## config.mk

```make
export PLATFORM = ihp-sg13g2
export DESIGN_NAME = m_mux4way_arb
export DESIGN_NICKNAME = d
export VERILOG_FILES = /design/src/rtl/m_mux4way_arb.sv
export SDC_FILE = /design/constraint.sdc
export NUM_CORES = 1
export LEC_CHECK = 0
export ABC_AREA = 1
export BUFFER_PORTS_ARGS = -buffer_cell sg13g2_buf_2
export CELL_PAD_IN_SITES_DETAIL_PLACEMENT = 1
export CELL_PAD_IN_SITES_GLOBAL_PLACEMENT = 2
export CORE_ASPECT_RATIO = 0.6
export CORE_UTILIZATION = 28
export CTS_CLUSTER_DIAMETER = 50
export DETAILED_ROUTE_END_ITERATION = 10
export GPL_ROUTABILITY_DRIVEN = 0
export PLACE_DENSITY_LB_ADDON = 0.1
export SETUP_SLACK_MARGIN = 0.15
export SLEW_MARGIN = 5
export SYNTH_ARGS = -nofsm -noshare
export SYNTH_HDL_FRONTEND = slang
export SYNTH_SLANG_ARGS = --single-unit
```

## constraint.sdc

```tcl
create_clock -name i_clk -period 4.5 [get_ports i_clk]
set_input_delay 0.45 -clock i_clk [delete_from_list [all_inputs] [get_ports i_clk]]
set_output_delay 0.45 -clock i_clk [all_outputs]
set_load 0.01 [all_outputs]
```

## src/rtl/m_mux4way_arb.sv

```systemverilog
// m_mux4way_arb: 4-to-1 round-robin stream merger with a registered output.
// Ports: i_clk, i_rst (sync, active-high); i_valid/i_data/o_ready per channel;
// o_valid/o_data/o_sel/i_ready toward the consumer.
// Option MUX4WAY_PKT_LOCK_EN adds i_last/o_last and holds the grant for a packet.
module m_mux4way_arb #(
  parameter int WIDTH = 16
) (
  input  logic               i_clk,
  input  logic               i_rst,
  input  logic [3:0]         i_valid,
  input  logic [4*WIDTH-1:0] i_data,
  output logic [3:0]         o_ready,
  output logic               o_valid,
  output logic [WIDTH-1:0]   o_data,
  output logic [1:0]         o_sel,
  input  logic               i_ready
`ifdef MUX4WAY_PKT_LOCK_EN
  ,
  input  logic [3:0]         i_last,
  output logic               o_last
`endif
);

  logic [WIDTH-1:0] ch_data [4];
  logic [1:0]       ptr_q;
  logic             load;
  logic             gnt_found;
  logic [1:0]       gnt_idx;
  logic [1:0]       cand;
  logic             xfer;

`ifdef MUX4WAY_PKT_LOCK_EN
  logic             lock_q;
`endif

  always_comb begin
    for (int k = 0; k < 4; k++) begin
      ch_data[k] = i_data[k*WIDTH +: WIDTH];
    end
  end

  assign load = !o_valid || i_ready;

  // Search ptr+1 .. ptr+4 so the last winner has the lowest priority.
  always_comb begin
    gnt_found = 1'b0;
    gnt_idx   = ptr_q;
    cand      = ptr_q;
    for (int i = 1; i <= 4; i++) begin
      cand = ptr_q + 2'(i);
      if (!gnt_found && i_valid[cand]) begin
        gnt_found = 1'b1;
        gnt_idx   = cand;
      end
    end
`ifdef MUX4WAY_PKT_LOCK_EN
    // Inside a packet only the owning channel may be served.
    if (lock_q) begin
      gnt_found = i_valid[ptr_q];
      gnt_idx   = ptr_q;
    end
`endif
  end

  always_comb begin
    o_ready = 4'b0000;
    if (load && gnt_found && !i_rst) begin
      o_ready = 4'b0001 << gnt_idx;
    end
  end

  assign xfer = |o_ready;

  always_ff @(posedge i_clk) begin
    if (i_rst) begin
      o_valid <= 1'b0;
      o_data  <= '0;
      o_sel   <= 2'd0;
      ptr_q   <= 2'd3;
`ifdef MUX4WAY_PKT_LOCK_EN
      o_last  <= 1'b0;
      lock_q  <= 1'b0;
`endif
    end else if (load) begin
      if (xfer) begin
        o_valid <= 1'b1;
        o_data  <= ch_data[gnt_idx];
        o_sel   <= gnt_idx;
        ptr_q   <= gnt_idx;
`ifdef MUX4WAY_PKT_LOCK_EN
        o_last  <= i_last[gnt_idx];
        lock_q  <= !i_last[gnt_idx];
`endif
      end else begin
        o_valid <= 1'b0;
      end
    end
  end

endmodule
```

# Word level (Yosys, flattened, before mapping)
# Index checks and enable logic that the tools add are counted.
word_totals:
  register_bits: 21
  in_bits: 71
  out_inout_bits: 23
classes:
  add_sub_neg: 3
  n_lt_le_gt_ge: 5
  n_shift: 1
  mux: 21
  bitwise: 1
  reduce_logical: 13
ops:
  columns: ["op", "n"]
  rows:
  - ["$bmux 16 s2", 1]
  - ["$mux 16", 2]
  - ["$lt 2x3->1 const B", 4]
  - ["$mux 1", 9]
  - ["$bmux 1 s2", 4]
  - ["$mux 2", 4]
  - ["$logic_and 1x1->1", 5]
  - ["$logic_not 1->1", 5]
  - ["$add 2x2->2 const B", 2]
  - ["$mux 4", 1]
  - ["$reduce_or 4->1", 1]
  - ["$shl 1x2->4 const A", 1]
  - ["$ge 3x3->1 const B", 1]
  - ["$not 2->3", 1]
  - ["$add 2x1->2 const B", 1]
  - ["$reduce_and 2->1", 1]
  - ["$logic_or 1x1->1", 1]

# Longest topological paths before layout
# Gate-level depths: netlist of the first run.
depth:
  ltp_word: 18
  depth_mapped: 17
  ltp_nobuf: 14

# Least setup slack after synthesis of the first run
# OpenSTA, ideal clock, no wires.
synth_path:
  kind: "input to output"
  startpoint: "input port i_valid[2]"
  endpoint: "output port o_ready[1]"
  arrival_time_ns: 1.397
  t_required_ns: 4.050
  slack_ns: 2.653
  stages: 9
  path_buffers: 2
  cell_sequence: "nor2_1 nor3_2 nor2_1 a21oi_2 xnor2_1 buf_2 buf_1 nand2_1 nor2_1"
synth_via:
  elab_chain_cells: 15
  elab_cells_between_ends: 26
  cone_classes: "shift (1); mux (17); reduce/logical (8)"
synth_lines:
  columns: ["element", "line", "rtl"]
  rows:
  - ["from (decl)", "10", "input logic [3:0] i_valid,"]
  - ["$bmux 1 s2", "51", "if (!gnt_found && i_valid[cand]) begin"]
  - ["$mux 1 (not written as such)", "51", null]
  - ["$mux 1", "51", null]
  - ["$logic_not 1->1", "51", null]
  - ["$logic_and 1x1->1", "51", null]
  - ["$mux 1", "51", null]
  - ["$logic_not 1->1", "51", null]
  - ["$logic_and 1x1->1", "51", null]
  - ["$mux 1", "51", null]
  - ["$logic_not 1->1", "51", null]
  - ["$logic_and 1x1->1", "51", null]
  - ["$mux 1", "51", null]
  - ["$logic_and 1x1->1 (2 in a row)", "67", "if (load && gnt_found && !i_rst) begin"]
  - ["$mux 4 *", "67", null]
  - ["to (decl)", "12", "output logic [3:0] o_ready,"]
# Mark *: on every way between the ends. The rest lies on a longest branch, timed or not. The select of a mux whose other input is x is not followed.

# Worst setup path after layout of the first run
layout_path:
  startpoint: "register ptr_q[0]"
  endpoint: "output port o_ready[1]"
layout_via:
  elab_chain_cells: 16
  elab_cells_between_ends: 29
  cone_classes: "add/sub (3); shift (1); mux (17); reduce/logical (8)"
layout_lines:
  columns: ["element", "line", "rtl"]
  rows:
  - ["from (decl)", "25", "logic [1:0] ptr_q;"]
  - ["from (signal assigned)", "89", "ptr_q <= gnt_idx;"]
  - ["$add 2x1->2", "50", "cand = ptr_q + 2'(i);"]
  - ["$bmux 1 s2", "51", null]
  - ["$mux 1 (not written as such)", "51", null]
  - ["$mux 1", "51", null]
  - ["$logic_not 1->1", "51", null]
  - ["$logic_and 1x1->1", "51", null]
  - ["$mux 1", "51", null]
  - ["$logic_not 1->1", "51", null]
  - ["$logic_and 1x1->1", "51", null]
  - ["$mux 1", "51", null]
  - ["$logic_not 1->1", "51", null]
  - ["$logic_and 1x1->1", "51", null]
  - ["$mux 1", "51", null]
  - ["$logic_and 1x1->1 (2 in a row)", "67", null]
  - ["$mux 4 *", "67", null]
# Marks and branches as above.

==> results of run 1 <==
## metal layers
| metal | GRT usage [%] | part of all wire (%) | vias to the layer above | routed length, µm |
|---|---|---|---|---|
| Metal1 | - | - | 1075 | - |
| Metal4 | 0 | 0.043 | 0 | 4 |
| Metal3 | 12.07 | 51 | 4 | 4705 |
| Metal5 | 0 | 0 | - | 0 |
| Metal2 | 13.99 | 49 | 812 | 4574 |
## placed cells by master (no fill, tap or decap), drive strengths merged
master and n:
a21oi 22, a22oi 1, buf 120, dfrbpq 21
inv 26, nand2 87, nand2b 2, nand3 35
nand4 1, nor2 11, nor2b 16, nor3 18
o21ai 1, tiehi 21, xnor2 3, xor2 1
## critical path, cell delays in order, from the launching register on
cell	delay, ns
dfrbpq_1	0.20
buf_1	0.21
inv_4	0.07
nor2_1	0.11
nor3_2	0.06
nor2_1	0.11
a21oi_2	0.10
xnor2_1	0.28
buf_1	0.24
nand2_1	0.13
nor2_1	0.07
buf_2	0.09
## layout make-up
cell class / instances / area, µm² / area share (%)
inverters: 23 / 130.6 / 3.197
clock inverters: 3 / 16.33 / 0.3996
multi-input cells: 198 / 1682 / 41.16
repair buffers: 115 / 1003 / 24.56
tie cells: 21 / 152.4 / 3.730
clock buffers: 5 / 72.58 / 1.776
flip-flops and latches: 21 / 1029 / 25.18
## kinds of logic after synthesis
| group | synth area share, % |
|---|---|
| AND/OR/NAND/NOR | 46.59 |
| other | 0.2417 |
| XOR/XNOR | 1.934 |
| AO/OA/AOI/OAI | 7.491 |
| buffers and inverters | 9.487 |
| flip-flops | 34.26 |
## sequential cells by signal, summed over array words and instances (netlist names)
| name | cells |
|---|---|
| o_data | 16 |
| o_sel | 2 |
| o_valid | 1 |
| ptr_q | 2 |
## synth_stat cells, types with 2 or more instances
master    number  area, µm²
a21oi_1       21      190.5
buf_1         11      79.83
buf_2          4      36.29
dfrbpq_1      21       1029
inv_1         22      119.8
nand2_1       83      602.4
nand2_2        4      43.55
nand2b_1       2      18.14
nand3_1       35      317.5
nor2_1         8      58.06
nor2_2         3      32.66
nor2b_1       16      145.2
nor3_1        17      154.2
xnor2_1        3      43.55
## stage by stage
step / std cells / worst slack [ns] / utilization (%) / hold WS, ns
6_report: 386 / 2.156 / 40.65 / 0.3098
5_1_grt: 386 / 1.973 / 40.65 / 0.3317
4_1_cts: 386 / 2.138 / 40.65 / 0.3116
3_5_place_dp: 378 / 2.328 / 39.77 / 0.2975
3_3_place_gp: 378 / 2.393 / 39.77 / 0.3026
2_1_floorplan: 280 / 2.653 / - / 0.3099
## path summary, 6_finish.rpt
kind	slack, ns	start	to
max	2.16	ptr_q[0]	o_ready[1]
min reg2reg	0.31	o_sel[0]	o_sel[0]
min	0.31	o_sel[0]	o_sel[0]
max reg2reg	2.50	ptr_q[0]	o_data[8]
==> flow_summary.json, run 1 <==
{
  "path_max_fanout": 8,
  "rsz0062_at_grt": "no",
  "drv_fanout": 0,
  "hold_class": "reg -> reg",
  "grt_pass1_wl_um": 14250,
  "n_antenna_cell": 0,
  "fin_crit_ns": 2.344,
  "clk_pin_slew_ns": 0.04,
  "n_tap_cell": 0,
  "start_util_pct": 29.87,
  "tritoncts": "built",
  "synth_seq_cells": 21,
  "antenna_found_initial": 0,
  "cp.required_ns": 4.05,
  "syn_to_final_growth_pct": 36.07,
  "grt_overflow": 0,
  "grt_usage_pct": 6.486,
  "setup_viol": 0,
  "slew_headroom_pct": 86.81,
  "period_share_pct": 52.09,
  "syn_area_per_cell_um2": 11.55,
  "grt_start_max_net_pins": 9,
  "drive_gt1_share_pct": 27.98,
  "crit_arrival_ns": 1.89,
  "maxCapViolCount": 0,
  "hold_depth": 2,
  "grt_pass1_vias": 2142,
  "tns_ns": 0,
  "dr.pass1.iters": 4,
  "vias": 1891,
  "fmax_mhz": 426.7,
  "start_kind": "flop",
  "design_area_mm2": 0.004086,
  "cts_hold_buffers": 0,
  "cts_sinks": 21,
  "slew_viol_final": 0,
  "seq_area_frac_synth_pct": 34.26,
  "place_area_mm2": 0.003997,
  "num_io_pins": 94,
  "r2r_cells": 15,
  "htree_num_levels": 2,
  "ant_nets": 0,
  "clk_latency_ns": 0.19,
  "postCtsSetupRepairBufs": 0,
  "synthFlopType": "dfrbpq_1",
  "max-clock-path-buffers": 2,
  "skew_ns": 0.006232,
  "dp_hpwl_um": 7977,
  "rows": 20,
  "n_fill_cell": 806,
  "tightest_slew_ns": 0.3308,
  "nNetsFinal": 456,
  "path_class": "reg -> out",
  "core_mm2": 0.01005,
  "drt-total-wl_um": 9284,
  "wl_per_cell_um": 24.05,
  "netlist_area_mm2": 0.003003,
  "cp-end-kind": "primary output",
  "post_cts.resized_instances": 0,
  "ys_types": 24,
  "synth_warnings": 1,
  "via_per_inst": 4.899,
  "hold_viol": 0,
  "die-area_mm2": 0.01944,
  "drt_iter0_markers": 48,
  "drc": 0,
  "synth_cells": 260,
  "cts_buffers": 5,
  "outcome": "complete, no violations",
  "io_buffers": 93,
  "die-height_um": 115.2,
  "clock-root-buffer": "buf_4",
  "die_x_um": 168.7
}
Power of run 1 is not shown: default switching activity piles up to over one toggle a cycle in this logic, so the estimate is an artifact.
==> run 2: changes to the inputs <==
--- a/config.mk
+++ b/config.mk
@@ -10,7 +10,7 @@
 export CELL_PAD_IN_SITES_DETAIL_PLACEMENT = 1
 export CELL_PAD_IN_SITES_GLOBAL_PLACEMENT = 2
 export CORE_ASPECT_RATIO = 0.6
-export CORE_UTILIZATION = 28
+export CORE_UTILIZATION = 23
 export CTS_CLUSTER_DIAMETER = 50
 export DETAILED_ROUTE_END_ITERATION = 10
 export GPL_ROUTABILITY_DRIVEN = 0
==> constraint.sdc (replaced) <==
create_clock -name i_clk -period 1.95 [get_ports i_clk]
set_input_delay 0.195 -clock i_clk [delete_from_list [all_inputs] [get_ports i_clk]]
set_output_delay 0.195 -clock i_clk [all_outputs]
set_load 0.01 [all_outputs]
==> flow_summary.json, run 2 (synthesis gave the netlist of run 1 again) <==
{
  "n_tap_cell": 0,
  "setup_viol": 0,
  "dp_hpwl_um": 8331,
  "slew_viol_final": 0,
  "grt_overflow": 0,
  "n_fill_cell": 1031,
  "wl_per_cell_um": 24.86,
  "nNetsFinal": 468,
  "vias": 1959,
  "start_util_pct": 23.52,
  "clock-root-buffer": "buf_8",
  "cts_sinks": 21,
  "wl_metal2_um": 4832,
  "fin_crit_ns": 1.646,
  "mostFrequentLayoutCells": "buf_2, nand2_1, nand3_1, inv_1, buf_1",
  "fmax_mhz": 607.6,
  "path_class": "reg -> reg",
  "tightest_slew_ns": 0.2004,
  "die-area_mm2": 0.02254,
  "hold_class": "in -> reg",
  "n_antenna_cell": 0,
  "r2r_cells": 17,
  "syn_to_final_growth_pct": 41.87,
  "place_ws_ns": 0.1302,
  "drc": 0,
  "die-height_um": 123.5,
  "wl_metal3_um": 5013,
  "rows": 23,
  "drive_gt1_share_pct": 30.90,
  "cts_hold_buffers": 0,
  "r2r_setup_slack_ns": 0.30,
  "path_max_fanout": 8,
  "wl_metal4_um": 47,
  "antenna_found_initial": 0,
  "hold_depth": 3,
  "grt_start_max_net_pins": 9,
  "grt_pass1_vias": 2228,
  "clk_pin_slew_ns": 0.03,
  "core_mm2": 0.01277,
  "top_regs": "o_data x16, o_sel x2, ptr_q x2",
  "drv_fanout": 0,
  "ant_nets": 0,
  "outcome": "complete, no violations",
  "final_common_cell": "buf_2",
  "regMostFlops": "o_data",
  "period_share_pct": 84.41,
  "start_kind": "flop",
  "max-clock-path-buffers": 2,
  "slew_headroom_pct": 92.01,
  "grt_pass1_wl_um": 14770,
  "cp-end-kind": "flop",
  "skew_ns": 0.004018,
  "io_buffers": 93,
  "htree_num_levels": 2,
  "tritoncts": "built",
  "clk_latency_ns": 0.14,
  "drt_iter0_markers": 59,
  "die_x_um": 182.5,
  "rsz0062_at_grt": "yes",
  "dr.pass1.iters": 4,
  "cp.required_ns": 1.97,
  "cts_buffers": 5,
  "largest_reg_flops": 16,
  "setup_slack_ns": 0.3040,
  "grt_usage_pct": 5.840,
  "num_io_pins": 94,
  "crit_arrival_ns": 1.67,
  "tns_ns": 0,
  "hold_viol": 0,
  "via_per_inst": 4.922,
  "drt-total-wl_um": 9894,
  "maxCapViolCount": 0
}
[run 2: per-layer routing]
metal | track usage [%] | vias up | part of all wire (%)
Metal4 | 0 | 0 | 0.48
Metal1 | - | 1094 | -
Metal3 | 10.92 | 2 | 51
Metal2 | 12.55 | 863 | 49
Metal5 | 0 | - | 0
[run 2: critical path, stage by stage, from the launching register on]
cell,delay [ns]
dfrbpq_2,0.24
inv_4,0.06
nand2_2,0.04
nand2_2,0.08
nand2_1,0.07
nand2_2,0.07
inv_1,0.05
nand2_1,0.07
nand2b_1,0.05
nand3_1,0.07
buf_4,0.10
buf_2,0.08
buf_1,0.09
buf_1,0.14
nand3_1,0.06
nand2_1,0.06
nor3_1,0.12
nor2b_1,0.06
[run 2: worst paths after layout]
kind             from    endpoint
max reg2reg  ptr_q[0]  o_data[14]
min reg2reg  o_sel[0]    o_sel[0]
max          ptr_q[0]  o_data[14]
min             i_rst   o_data[0]
[run 2: timing repair]
| action | CTS | global route |
|---|---|---|
| resized for setup | 4 | 9 |
| setup buffers | 2 | 4 |
| setup endpoints to repair | 8 | 19 |
| pin swaps | 0 | 1 |
[run 2: area by class of cell]
cell class              count  area, µm²  share of cell area (%)
repair buffers            127       1121                   26.32
flip-flops and latches     21       1032                   24.23
tie cells                  21      152.4                   3.578
clock buffers               5      117.9                   2.768
clock inverters             3      16.33                  0.3833
multi-input cells         198       1689                   39.65
inverters                  23      130.6                   3.066
[run 2: per-stage QoR]
step / cells / hold slack, ns / area, µm² / utilization, %
after global routing: 398 / 0.2745 / 4260 / 33.36
after global placement: 384 / 0.3061 / 4044 / 31.67
after CTS: 394 / 0.2736 / 4202 / 32.91
after floorplan: 280 / 0.3094 / 3148 / -
final: 398 / 0.2782 / 4260 / 33.36
after detailed placement: 384 / 0.3058 / 4044 / 31.67
Power of run 2 is left out for the same reason.
==> run 3: changes to the inputs <==
--- a/config.mk
+++ b/config.mk
@@ -10,7 +10,7 @@
 export CELL_PAD_IN_SITES_DETAIL_PLACEMENT = 1
 export CELL_PAD_IN_SITES_GLOBAL_PLACEMENT = 2
 export CORE_ASPECT_RATIO = 0.6
-export CORE_UTILIZATION = 23
+export CORE_UTILIZATION = 26
 export CTS_CLUSTER_DIAMETER = 50
 export DETAILED_ROUTE_END_ITERATION = 10
 export GPL_ROUTABILITY_DRIVEN = 0
==> constraint.sdc (replaced) <==
create_clock -name i_clk -period 1.55 [get_ports i_clk]
set_input_delay 0.155 -clock i_clk [delete_from_list [all_inputs] [get_ports i_clk]]
set_output_delay 0.155 -clock i_clk [all_outputs]
set_load 0.01 [all_outputs]
==> flow_summary.json, run 3 (synthesis gave the netlist of run 1 again) <==
{
  "outcome": "finished with violations",
  "violations": "setup timing",
  "cts_sinks": 21,
  "dr.pass1.iters": 4,
  "setup_viol": 2,
  "largest_reg_flops": 16,
  "start_util_pct": 27.36,
  "start_kind": "flop",
  "rsz0062_at_grt": "yes",
  "skew_ns": 0.009658,
  "n_antenna_cell": 0,
  "drt-total-wl_um": 10470,
  "regMostFlops": "o_data",
  "cp.required_ns": 1.39,
  "io_buffers": 93,
  "wl_metal2_um": 5332,
  "drc": 0,
  "top_regs": "o_data x16, o_sel x2, ptr_q x2",
  "drv_fanout": 0,
  "grt_usage_pct": 6.937,
  "via_per_inst": 4.842,
  "num_io_pins": 94,
  "tightest_slew_ns": 0.1990,
  "wl_metal4_um": 41,
  "grt_pass1_wl_um": 16080,
  "r2r_setup_slack_ns": 0.01,
  "crit_chain": "inv_4, nand2_2, nand2_2, buf_1, a22oi_1, nand2b_1, nand3_1, buf_2, buf_1, nor3_2, buf_2",
  "n_fill_cell": 863,
  "die-area_mm2": 0.02054,
  "cp_top_family": "buffers and inverters",
  "nNetsFinal": 500,
  "r2r_start": "ptr_q[0]",
  "r2r_cells": 14,
  "clock-root-buffer": "buf_4",
  "slowest_delay_ns": 0.26,
  "fin_crit_ns": 1.562,
  "die_x_um": 173.7,
  "clk_pin_slew_ns": 0.05,
  "fmax_mhz": 640.4,
  "drive_gt1_share_pct": 42.56,
  "path_max_fanout": 8,
  "wl_per_cell_um": 24.34,
  "period_share_pct": 100.8,
  "cp_num_buf_inv": 5,
  "die-height_um": 118.2,
  "hold_depth": 3,
  "hold_viol": 0,
  "htree_num_levels": 2,
  "core_mm2": 0.01097,
  "mostFrequentLayoutCells": "buf_2, nand2_1, nand3_1, buf_1, nand2_2",
  "reg2reg_to": "o_data[3]",
  "rows": 21,
  "min_to": "o_valid",
  "antenna_found_initial": 0,
  "tritoncts": "built",
  "setup_slack_ns": -0.01163,
  "crit_arrival_ns": 1.41,
  "grt_start_max_net_pins": 9,
  "dp_hpwl_um": 8437,
  "n_tap_cell": 0,
  "max-clock-path-buffers": 2,
  "design_area_mm2": 0.004783,
  "hold_class": "in -> reg",
  "final_common_cell": "buf_2",
  "slew_headroom_pct": 92.07,
  "worst_hold_startpoint": "i_ready",
  "syn_to_final_growth_pct": 59.27,
  "cp-end-kind": "primary output",
  "vias": 2082,
  "wl_metal3_um": 5087,
  "slowest_stage": "dfrbpq_2",
  "drt_iter0_markers": 79,
  "ant_nets": 0,
  "grt_pass1_vias": 2400,
  "path_class": "reg -> out",
  "slew_viol_final": 0,
  "cts_buffers": 5,
  "clk_latency_ns": 0.20,
  "cts_hold_buffers": 0,
  "grt_overflow": 0,
  "place_area_mm2": 0.004166,
  "maxCapViolCount": 0
}
## run 3: metrics by stage
stage               util, %  hold slack [ns]  worst slack (ns)   TNS, ns  cells
floorplan                 -           0.2694            0.1587         0    280
detailed placement    37.96           0.3011          -0.09064   -0.5844    391
global placement      37.90           0.2974         -0.005431  -0.01246    390
global route          43.58           0.1861           -0.1369    -2.248    430
CTS                   42.18           0.1793           0.05215         0    424
finish                43.58           0.1856          -0.01163  -0.01447    430
## run 3: repair_timing
item | CTS | global route
setup buffers | 25 | 6
pin swaps | 11 | 4
endpoints found under the setup margin | 24 | 24
resized for setup | 46 | 24
gates cloned | 0 | 0
## run 3: cell type report
| class | count | area [µm²] | area share (%) |
|---|---|---|---|
| inverter | 23 | 132.5 | 2.769 |
| clock buffer | 5 | 72.58 | 1.517 |
| tie | 21 | 152.4 | 3.187 |
| timing repair buffer | 159 | 1530 | 31.98 |
| clock inverter | 3 | 16.33 | 0.3414 |
| sequential | 21 | 1032 | 21.59 |
| multi-input combinational | 198 | 1847 | 38.62 |
## run 3: tightest hold or removal path: stages
cell and delay (ns):
buf_2 0.05, nand2b_1 0.08, a21oi_1 0.07
## run 3: worst max path at each step
stage | start | endpoint | slack [ns] | cells past startpoint
detailed placement | ptr_q[0] | o_data[15] | -0.09 | 15
CTS | ptr_q[0] | o_data[6] | 0.05 | 14
finish | ptr_q[0] | o_ready[0] | -0.01 | 11
global placement | ptr_q[0] | o_data[14] | -0.005 | 13
floorplan | ptr_q[0] | o_data[10] | 0.16 | 14
global route | ptr_q[0] | o_ready[2] | -0.14 | 12
## run 3: per-layer routing
layer	track usage (%)	part of all wire (%)	vias up
Metal3	12.16	49	10
Metal1	-	-	1163
Metal5	0	0.067	-
Metal4	0	0.39	2
Metal2	16.03	51	907
Power of run 3 is left out for the same reason.
